<file path="src/rtl/ex_muldiv_pkg.sv">
// ex_muldiv_pkg: shared encodings for the EX-stage iterative multiply/divide unit.
// The aluop bit positions, the FSM state encoding and the operation decode live here.
// Build option: define MULDIV_MUL_EN to enable the iterative multiplier (MULT/MULTU).
package ex_muldiv_pkg;

  // One-hot operation bus delivered by the ID/EX register.
  localparam int ALUOP_W     = 8;
  localparam int ALUOP_DIV   = 0;
  localparam int ALUOP_DIVU  = 1;
  localparam int ALUOP_MULT  = 2;
  localparam int ALUOP_MULTU = 3;

  typedef logic [ALUOP_W-1:0] aluop_onehotbus_t;

  typedef enum logic [1:0] {
    ST_IDLE = 2'd0,
    ST_ZERO = 2'd1,
    ST_RUN  = 2'd2,
    ST_DONE = 2'd3
  } md_state_e;

  // Decoded request: whether to start, which datapath, and whether operands are signed.
  typedef struct packed {
    logic start;
    logic is_mul;
    logic is_signed;
  } md_op_t;

  // Several bits set at once is illegal input; resolve it as DIV > DIVU > MULT > MULTU.
  // Multiply bits are ignored entirely when the multiplier is not built.
  function automatic md_op_t decode_op(input aluop_onehotbus_t op, input logic mul_en);
    md_op_t d;
    d = '0;
    if (op[ALUOP_DIV]) begin
      d.start     = 1'b1;
      d.is_signed = 1'b1;
    end else if (op[ALUOP_DIVU]) begin
      d.start     = 1'b1;
    end else if (mul_en && op[ALUOP_MULT]) begin
      d.start     = 1'b1;
      d.is_mul    = 1'b1;
      d.is_signed = 1'b1;
    end else if (mul_en && op[ALUOP_MULTU]) begin
      d.start     = 1'b1;
      d.is_mul    = 1'b1;
    end
    return d;
  endfunction

endpackage

</file>
<file path="src/rtl/ex_muldiv_step.sv">
// ex_muldiv_step: one combinational iteration of the multiply/divide datapath.
// Divide: restoring radix-2 step on {hi,lo} = {remainder, dividend/quotient}.
// Multiply (only with MULDIV_MUL_EN): shift-add step on {hi,lo} = {accumulator, multiplier}.
module ex_muldiv_step #(
  parameter int DATA_W = 32
) (
  input  logic              is_mul_i,
  input  logic [DATA_W-1:0] hi_i,
  input  logic [DATA_W-1:0] lo_i,
  input  logic [DATA_W-1:0] opb_i,
  output logic [DATA_W-1:0] hi_o,
  output logic [DATA_W-1:0] lo_o
);

  // One extra bit so the trial subtraction's sign is visible even when the
  // shifted partial remainder exceeds DATA_W bits.
  logic [DATA_W:0] partial;
  logic [DATA_W:0] diff;
`ifdef MULDIV_MUL_EN
  logic [DATA_W:0] sum;
`else
  logic unused_is_mul;
  assign unused_is_mul = is_mul_i;
`endif

  // Single iteration: divide step by default, replaced by the multiply step when selected.
  always_comb begin
    // NOTE: every signal written here gets a value before any condition, so no path can infer a latch.
    partial = {hi_i, lo_i[DATA_W-1]};
    diff    = partial - {1'b0, opb_i};
    // Negative trial result: restore the shifted remainder and shift in a 0 quotient bit.
    hi_o    = diff[DATA_W] ? partial[DATA_W-1:0] : diff[DATA_W-1:0];
    lo_o    = {lo_i[DATA_W-2:0], ~diff[DATA_W]};
`ifdef MULDIV_MUL_EN
    sum     = {1'b0, hi_i} + (lo_i[0] ? {1'b0, opb_i} : '0);
    if (is_mul_i) begin
      hi_o = sum[DATA_W:1];
      lo_o = {sum[0], lo_i[DATA_W-1:1]};
    end
`endif
  end

endmodule

</file>
<file path="src/rtl/ex_muldiv.sv">
// ex_muldiv: iterative multiply/divide unit in the EX stage.
// Holds the pipeline via stallreq_o while iterating, then issues a one-cycle HI/LO write.
// Build option: MULDIV_MUL_EN enables MULT/MULTU; without it those bits are ignored.
module ex_muldiv
  import ex_muldiv_pkg::*;
#(
  parameter int DATA_W = 32,
  parameter int CNT_W  = 6
) (
  input  logic              clk,
  input  logic              rst,
  input  aluop_onehotbus_t  ex_aluop,
  input  logic [DATA_W-1:0] ex_reg1,
  input  logic [DATA_W-1:0] ex_reg2,
  input  logic              annul_i,
  input  logic              ext_stall_i,
  output logic              stallreq_o,
  output logic [DATA_W-1:0] hi_o,
  output logic [DATA_W-1:0] lo_o,
  output logic              whilo_o
);

`ifdef MULDIV_MUL_EN
  localparam logic MUL_EN = 1'b1;
`else
  localparam logic MUL_EN = 1'b0;
`endif
  localparam logic [CNT_W-1:0] LAST_STEP = CNT_W'(DATA_W - 1);

  md_state_e         state_q, state_d;
  logic [CNT_W-1:0]  cnt_q, cnt_d;
  logic [DATA_W-1:0] hi_q, hi_d;      // remainder / product accumulator
  logic [DATA_W-1:0] lo_q, lo_d;      // quotient (dividend) / multiplier
  logic [DATA_W-1:0] opb_q, opb_d;    // divisor / multiplicand magnitude
  logic              neg_lo_q, neg_lo_d;  // operand signs differ: negate quotient / product
  logic              neg_hi_q, neg_hi_d;  // dividend negative: negate remainder
`ifdef MULDIV_MUL_EN
  logic              is_mul_q, is_mul_d;
  logic [2*DATA_W-1:0] prod;
`endif
  logic              step_is_mul;

  md_op_t            dec;
  logic              a_neg, b_neg;
  logic [DATA_W-1:0] a_abs, b_abs;
  logic [DATA_W-1:0] step_hi, step_lo;

  // Bits of the shared aluop bus that belong to other EX units.
  logic unused_aluop_hi;
  assign unused_aluop_hi = ^ex_aluop[ALUOP_W-1:ALUOP_MULTU+1];

  // Decode the incoming request and form operand magnitudes for signed ops.
  always_comb begin
    dec   = decode_op(ex_aluop, MUL_EN);
    a_neg = dec.is_signed & ex_reg1[DATA_W-1];
    b_neg = dec.is_signed & ex_reg2[DATA_W-1];
    a_abs = a_neg ? -ex_reg1 : ex_reg1;
    b_abs = b_neg ? -ex_reg2 : ex_reg2;
  end

`ifdef MULDIV_MUL_EN
  assign step_is_mul = is_mul_q;
`else
  assign step_is_mul = 1'b0;
`endif

  ex_muldiv_step #(
    .DATA_W (DATA_W)
  ) u_step (
    .is_mul_i (step_is_mul),
    .hi_i     (hi_q),
    .lo_i     (lo_q),
    .opb_i    (opb_q),
    .hi_o     (step_hi),
    .lo_o     (step_lo)
  );

  // Next-state, datapath update and the stall/write handshakes.
  always_comb begin
    state_d    = state_q;
    cnt_d      = cnt_q;
    hi_d       = hi_q;
    lo_d       = lo_q;
    opb_d      = opb_q;
    neg_lo_d   = neg_lo_q;
    neg_hi_d   = neg_hi_q;
`ifdef MULDIV_MUL_EN
    is_mul_d   = is_mul_q;
`endif
    stallreq_o = 1'b0;
    whilo_o    = 1'b0;

    if (annul_i) begin
      // Flush aborts everything, including a start presented in the same cycle.
      state_d = ST_IDLE;
    end else begin
      unique case (state_q)
        ST_IDLE: begin
          // Gating with rst keeps the combinational stall request low while reset is held.
          if (dec.start && rst) begin
            stallreq_o = 1'b1;
            cnt_d      = '0;
            hi_d       = '0;
            neg_lo_d   = a_neg ^ b_neg;
            neg_hi_d   = a_neg;
`ifdef MULDIV_MUL_EN
            is_mul_d   = dec.is_mul;
`endif
            if (!dec.is_mul && (ex_reg2 == '0)) begin
              state_d = ST_ZERO;
            end else begin
              state_d = ST_RUN;
              if (dec.is_mul) begin
                opb_d = a_abs;
                lo_d  = b_abs;
              end else begin
                opb_d = b_abs;
                lo_d  = a_abs;
              end
            end
          end
        end
        ST_ZERO: begin
          stallreq_o = 1'b1;
          hi_d       = '0;
          lo_d       = '0;
          neg_lo_d   = 1'b0;
          neg_hi_d   = 1'b0;
          state_d    = ST_DONE;
        end
        ST_RUN: begin
          stallreq_o = 1'b1;
          hi_d       = step_hi;
          lo_d       = step_lo;
          cnt_d      = cnt_q + CNT_W'(1);
          if (cnt_q == LAST_STEP) begin
            state_d = ST_DONE;
          end
        end
        ST_DONE: begin
          // Later stages stalled: hold the result and retry the write next cycle.
          if (!ext_stall_i) begin
            whilo_o = 1'b1;
            state_d = ST_IDLE;
          end
        end
        default: state_d = ST_IDLE;
      endcase
    end
  end

  // Result presentation with sign fixup; only meaningful in DONE, zero elsewhere.
  always_comb begin
    hi_o = '0;
    lo_o = '0;
`ifdef MULDIV_MUL_EN
    prod = neg_lo_q ? -{hi_q, lo_q} : {hi_q, lo_q};
`endif
    if (state_q == ST_DONE) begin
      hi_o = neg_hi_q ? -hi_q : hi_q;
      lo_o = neg_lo_q ? -lo_q : lo_q;
`ifdef MULDIV_MUL_EN
      if (is_mul_q) begin
        hi_o = prod[2*DATA_W-1:DATA_W];
        lo_o = prod[DATA_W-1:0];
      end
`endif
    end
  end

  // State and datapath registers.
  always_ff @(posedge clk or negedge rst) begin
    if (!rst) begin
      // NOTE: datapath registers are reset along with the FSM so no X can ever reach HI/LO.
      state_q  <= ST_IDLE;
      cnt_q    <= '0;
      hi_q     <= '0;
      lo_q     <= '0;
      opb_q    <= '0;
      neg_lo_q <= 1'b0;
      neg_hi_q <= 1'b0;
`ifdef MULDIV_MUL_EN
      is_mul_q <= 1'b0;
`endif
    end else begin
      // NOTE: non-blocking assignments so every flop samples pre-edge values regardless of statement order.
      state_q  <= state_d;
      cnt_q    <= cnt_d;
      hi_q     <= hi_d;
      lo_q     <= lo_d;
      opb_q    <= opb_d;
      neg_lo_q <= neg_lo_d;
      neg_hi_q <= neg_hi_d;
`ifdef MULDIV_MUL_EN
      is_mul_q <= is_mul_d;
`endif
    end
  end

endmodule

</file>
<file path="config.mk">
export PLATFORM = ihp-sg13g2
export DESIGN_NAME = ex_muldiv
export DESIGN_NICKNAME = d
export VERILOG_FILES = /design/src/rtl/ex_muldiv_pkg.sv /design/src/rtl/ex_muldiv_step.sv /design/src/rtl/ex_muldiv.sv
export SDC_FILE = /design/constraint.sdc
export NUM_CORES = 1
export LEC_CHECK = 0
export ABC_CLOCK_PERIOD_IN_PS = 1950
export BUFFER_PORTS_ARGS = -buffer_cell sg13g2_buf_2
export CORE_AREA = 20 20 321 174
export DETAILED_ROUTE_END_ITERATION = 16
export DIE_AREA = 0 0 341 194
export HOLD_SLACK_MARGIN = 0.12
export SLEW_MARGIN = 25
export SYNTH_ARGS = -nofsm -noshare
export SYNTH_HDL_FRONTEND = slang
export SYNTH_SLANG_ARGS = --single-unit
</file>
<file path="constraint.sdc">
create_clock -name clk -period 1.95 [get_ports clk]
set_clock_uncertainty 0.15 [all_clocks]
set_input_delay 0.195 -clock clk [delete_from_list [all_inputs] [get_ports clk]]
set_output_delay 0.195 -clock clk [all_outputs]
set_load 0.1 [all_outputs]
</file>
==> flow_summary.ini, run 1 <==
[run_status]
status = finished, violations left
violations = fanout limit, setup timing

[critical_path]
cp_data_arrival_time_ns = 2.27
required_ns = 1.60
crit_family = simple AND/OR/NAND/NOR gates
cp-start-kind = flip-flop
path_buf_inv = 3
cp_slowest_cell = or3_1
cp_slowest_stage_delay_ns = 0.21
path_class = reg -> out
path_cells = nor4_2, nand4_1, buf_2, nor4_2, nand4_1, buf_2, or3_1, nor3_2, nand2_2, or3_1, o21ai_1, xor2_1, nor2_2, buf_16
crit_path_max_fanout = 3
cp-end-kind = output port

[final_layout]
fin_area_um2 = 26700
mostFrequentLayoutCells = buf_1 (395), o21ai_1 (157), buf_2 (125)
final_nets = 2030
n_fill_cell = 2427
final_common_cell = buf_1
final_core_utilization = 0.589
antennaDiodeCount = 0
syn_to_final_growth_pct = 49.0
drive_gt1_frac = 0.230

[timing]
maxSlewHeadroom = 0.832
fmax_mhz = 382
layout_min_cycle_time_ns = 2.62
worst_pin_slew_ns = 0.422
maxSlewViolCount = 0
hold_slack_ns = 0.144
hold_viol_final = 0
drv_fanout = 1
fin_ws_ns = -0.670
setup-violations-final = 114
grt_setup_unrepaired = yes
fin_crit_sh = 1.34

[yosys]
synth_seq_cells = 106
synth_area_per_cell_um2 = 12.8
synth_nets = 1475
syn-cell-area_um2 = 18000
netlist_instances = 1399
synth_seq_area_share = 0.289
synth_cell_types = 37
ys.flop_type = dfrbpq_1
synth_warnings = 1

[drt]
num_vias = 11600
drt_wl_total_um = 53900
drc = 0
vias_per_cell = 5.90
drt_iter0_markers = 559
ant_nets = 0
wl_metal3_um = 27400
wl_metal2_um = 24100
drtPass1Iterations = 5
routedWlPerCell_um = 27.4
wl_metal4_um = 1910

[cts]
cts_tree = built
cts-buffers-inserted = 17
cts_root_buffer = buf_16
h-tree-depth = 4
clock-sinks = 106
clk_pin_slew_ns = 0.03
clk_latency_ns = 0.22
cts_buffer_depth = 2

[grt]
grt_pass1_wl_um = 80500
antenna_found_initial = 1
grt-ovfl-total = 0
grt_usage = 0.104
grt_pass1_vias = 11800
grt_max_degree = 17

[pwr]
ir_drop_v = 0.0127
p_per_area_nw_per_um2 = 467
p_leak_nw = 1410

[floorplanning]
die_w_um = 341
tapCellCount = 0
die_h_um = 194
io_pins = 142
start_util = 0.395
core-area_um2 = 45400
rows = 40
die_area_um2 = 66200

[placement]
place_area_um2 = 23500
post-place-ws_ns = -0.508
gp_congestion = 0.535
portBuffers = 135
dp_hpwl_um = 42800

[min_path]
hp-class = in -> reg

[job]
cap_viol_max_count = 0
-- synthesized netlist by cell type, types with 3 or more instances --
cell type  count  area share
buf_2         20       0.010
nor3_2         3      0.0027
xnor2_1      106       0.086
or4_1         17       0.014
or3_1          7      0.0050
a21o_1        16       0.011
o21ai_1      157       0.079
xor2_1        70       0.057
or2_1         16      0.0081
nand4_1       23       0.014
buf_4         21       0.017
nand2b_1      31       0.016
nor2_1       175       0.071
a22oi_1       19       0.011
buf_8         11       0.014
nor2b_1       37       0.019
nor4_1        16      0.0097
and4_1         5      0.0040
nand2_1      165       0.067
dfrbpq_1     106        0.29
a21oi_1       95       0.048
inv_1         64       0.019
nor3_1        35       0.018
a221oi_1      18       0.015
nand3_1       24       0.012
and3_1         9      0.0064
and2_1        23       0.012
nor4_2        17       0.021
buf_1         69       0.028
nand3b_1      12      0.0085
-- kinds of logic after synthesis --
family,count (synthesis),synth area share
and+or+nand+nor,624,0.312
AOI/OAI and AO/OA,306,0.166
buffers and inverters,185,0.0888
xor gates and xnor gates,176,0.142
DFF,106,0.289
muxes,2,0.00202
-- what timing repair did --
action	in CTS	in global routing
gates resized for setup	79	128
hold buffers	25	0
pin swaps	76	90
endpoints found under the setup margin	119	149
setup buffers	83	47
endpoints found under the hold margin	24	0
-- power by group --
group          internal [mW]  total, mW  switching [mW]
clock                   1.32       2.03           0.710
combinational           2.73       6.09            3.36
sequential              3.90       4.36           0.467
-- per-layer routing --
layer   track usage  share of wire  up-vias
Metal5      0.00226         0.0086        -
Metal4      0.00173          0.035       30
Metal3        0.198           0.51      407
Metal2        0.216           0.45     5274
Metal1            -              -     5890
-- stage by stage --
stage	setup TNS, ns	power, mW	instances
2_1_floorplan	-14.03	7.70	1399
3_3_place_gp	-31.22	9.38	1833
3_5_place_dp	-35.68	9.53	1833
4_1_cts	-27.88	11.8	1970
5_1_grt	-45.47	13.1	1967
6_report	-30.45	12.5	1967
-- layout make-up --
| class | count | area (µm²) | share of cell area |
|---|---|---|---|
| inverters | 64 | 354 | 0.0132 |
| repair buffers | 657 | 8540 | 0.319 |
| clock buffers | 26 | 836 | 0.0313 |
| multi-input cells | 1108 | 11800 | 0.440 |
| flip-flops and latches | 106 | 5220 | 0.195 |
| clock inverters | 6 | 32.7 | 0.00122 |
-- worst paths after layout --
| check | startpoint | endpoint | slack (ns) | depth (start not counted) |
|---|---|---|---|---|
| setup / recovery | lo_q[3] | lo_o[30] | -0.67 | 14 |
| hold / removal | ex_reg2[0] | opb_q[0] | 0.14 | 3 |
| setup reg to reg | hi_q[5] | hi_q[11] | -0.50 | 16 |
| hold reg to reg | lo_q[28] | lo_q[28] | 0.18 | 2 |
| max in group asynchronous | rst | lo_q[23] | 0.43 | 5 |
| min in group asynchronous | rst | hi_q[24] | 0.38 | 2 |
-- worst register-to-register path, delay by kind of cell (launching register included) --
kind                   cells  stage delay (ns)
AND/OR/NAND/NOR            5             0.62
XOR/XNOR                   1             0.10
AO/OA/AOI/OAI              4             0.59
buffers and inverters      6             0.65
flip-flops                 1             0.19
-- sequential cells by signal (all words and copies together) (netlist names) --
register and flops:
opb_q 32, hi_q 32, lo_q 32, cnt_q 6
neg_hi_q 1, state_q 2, neg_lo_q 1
Power figures use the tool's default switching activity.
==> inputs of run 2 (changes only) <==
--- a/config.mk
+++ b/config.mk
@@ -7,9 +7,11 @@
 export LEC_CHECK = 0
 export ABC_CLOCK_PERIOD_IN_PS = 1950
 export BUFFER_PORTS_ARGS = -buffer_cell sg13g2_buf_2
-export CORE_AREA = 20 20 321 174
+export CAP_MARGIN = 20
+export CORE_AREA = 18 18 319 172
+export CTS_BUF_LIST = sg13g2_buf_8
 export DETAILED_ROUTE_END_ITERATION = 16
-export DIE_AREA = 0 0 341 194
+export DIE_AREA = 0 0 337 190
 export HOLD_SLACK_MARGIN = 0.12
 export SLEW_MARGIN = 25
 export SYNTH_ARGS = -nofsm -noshare
==> run 2 against run 1 <==
Effect of this change: the run still ends with fanout limit, setup timing unresolved; register-to-register slack hardly changed; via count down 0.24%; critical path depth rose by 1; setup slack worse by 0.055 ns; critical path type unchanged; critical endpoint is now lo_o[29]; largest power group unchanged.
==> flow_summary.ini, run 2 (same netlist as run 1, synthesis figures left out) <==
[placement]
gp_congestion = 0.516
dp.cells = 1833
portBuffers = 135
dp_hpwl_um = 42500

[critical_path]
cp_slowest_stage_delay_ns = 0.20
cp-end-kind = output port
crit_path_max_fanout = 3
worstSetupStartpoint = lo_q[3]
cp_data_arrival_time_ns = 2.33
rrSetupSlack_ns = -0.49
timing.rr.end = hi_q[28]
cp_slowest_cell = nor4_2
path_buf_inv = 4
crit_family = simple AND/OR/NAND/NOR gates
required_ns = 1.60
cp-start-kind = flip-flop
worst_r2r_path_depth = 15
cp_num_cells = 15
path_cells = nor4_2, nand4_1, buf_2, nor4_2, nand4_1, buf_2, or3_1, nor3_2, nand2_2, or3_1, buf_1, nand2_2, xor2_1, nor2_2, buf_16
path_class = reg -> out
r2r-start = opb_q[4]
endpoint = lo_o[29]

[timing]
maxSlewViolCount = 0
fin_ws_ns = -0.724
hold_viol_final = 0
setup-violations-final = 135
drv_fanout = 1
fmax_mhz = 374
layout_min_cycle_time_ns = 2.67
fin_crit_sh = 1.37
grt_setup_unrepaired = yes
maxSlewHeadroom = 0.846
worst_pin_slew_ns = 0.386

[pwr]
ir_drop_v = 0.00845
power_mw = 11.8
p_per_area_nw_per_um2 = 442
p_leak_nw = 1410

[final_layout]
final_cells = 1963
mostFrequentLayoutCells = buf_1 (366), o21ai_1 (157), nor2_1 (125)
largest_registers = hi_q x32, lo_q x32, opb_q x32
syn_to_final_growth_pct = 48.6
final_nets = 2026
drive_gt1_frac = 0.230
n_fill_cell = 2451
final_common_cell = buf_1
antennaDiodeCount = 0

[drt]
wl_metal4_um = 1490
ant_nets = 0
wl_metal2_um = 23900
drc = 0
routedWlPerCell_um = 27.1
vias_per_cell = 5.90
drt_wl_total_um = 53300
num_vias = 11600
drt_iter0_markers = 543
wl_metal3_um = 27800
drtPass1Iterations = 5

[run_status]
violations = fanout limit, setup timing
status = finished, violations left

[floorplanning]
rows = 40
die_h_um = 190
die_area_um2 = 64000
tapCellCount = 0
die_w_um = 337
io_pins = 142
core-area_um2 = 45400
start_util = 0.395

[grt]
grt_max_degree = 17
grt_usage = 0.107
antenna_found_initial = 0
grt_pass1_wl_um = 80600
grt_pass1_vias = 11800
grt-ovfl-total = 0

[cts]
clk_pin_slew_ns = 0.04
cts_root_buffer = buf_8
cts_tree = built
cts_buffer_depth = 2
h-tree-depth = 4
cts-buffers-inserted = 17
clock-sinks = 106
clk_latency_ns = 0.24

[job]
cap_viol_max_count = 0

[min_path]
hold_depth = 5
hp-class = in -> reg
## run 2: metrics by stage
step           instance area, µm²  hold slack [ns]  utilization  setup WS [ns]  setup TNS (ns)
4_1_cts                     25900            0.130        0.571         -0.732          -38.38
3_5_place_dp                23700            0.164        0.522         -0.486          -39.05
3_3_place_gp                23700            0.162        0.522         -0.442          -35.22
6_report                    26700            0.138        0.587         -0.724          -38.04
2_1_floorplan               18600            0.129            -         -0.423          -14.03
5_1_grt                     26700            0.138        0.587         -0.937          -54.47
## run 2: worst min path at each step
| stage | start | to | slack, ns |
|---|---|---|---|
| global placement | cnt_q[5] | cnt_q[5] | 0.16 |
| finish | ex_reg2[8] | opb_q[8] | 0.14 |
| CTS | ex_reg1[19] | lo_q[20] | 0.13 |
| global route | ex_reg2[8] | opb_q[8] | 0.14 |
| floorplan | hi_q[5] | hi_q[5] | 0.13 |
| detailed placement | lo_q[28] | lo_q[28] | 0.16 |
## run 2: worst min-delay path, cell delays in order
cell and delay (ns):
buf_2 0.06, inv_1 0.04, buf_1 0.07, xnor2_1 0.08, o21ai_1 0.06
## run 2: metal layers
layer | share of wire | vias to the layer above | GRT usage
Metal5 | 0.00096 | - | 0
Metal4 | 0.028 | 4 | 0.00127
Metal3 | 0.52 | 300 | 0.206
Metal2 | 0.45 | 5380 | 0.221
Metal1 | - | 5889 | -
## run 2: cell type report
| class | instances | area [µm²] | share of cell area |
|---|---|---|---|
| multi-input combinational | 1108 | 11800 | 0.441 |
| sequential | 106 | 5210 | 0.195 |
| inverter | 64 | 356 | 0.0133 |
| clock buffer | 17 | 401 | 0.0150 |
| clock inverter | 15 | 81.6 | 0.00306 |
| timing repair buffer | 653 | 8880 | 0.333 |
## run 2: timing repair
item	4_1_cts	5_1_grt
setup buffers	157	51
hold buffers	34	0
hold endpoints to repair	35	0
endpoints found under the setup margin	134	145
pin swaps	83	79
gates resized for setup	110	96
## run 2: where the power goes
part,switching [mW],internal [mW]
Sequential,0.443,3.88
Combinational,3.37,2.81
Clock,0.616,0.661
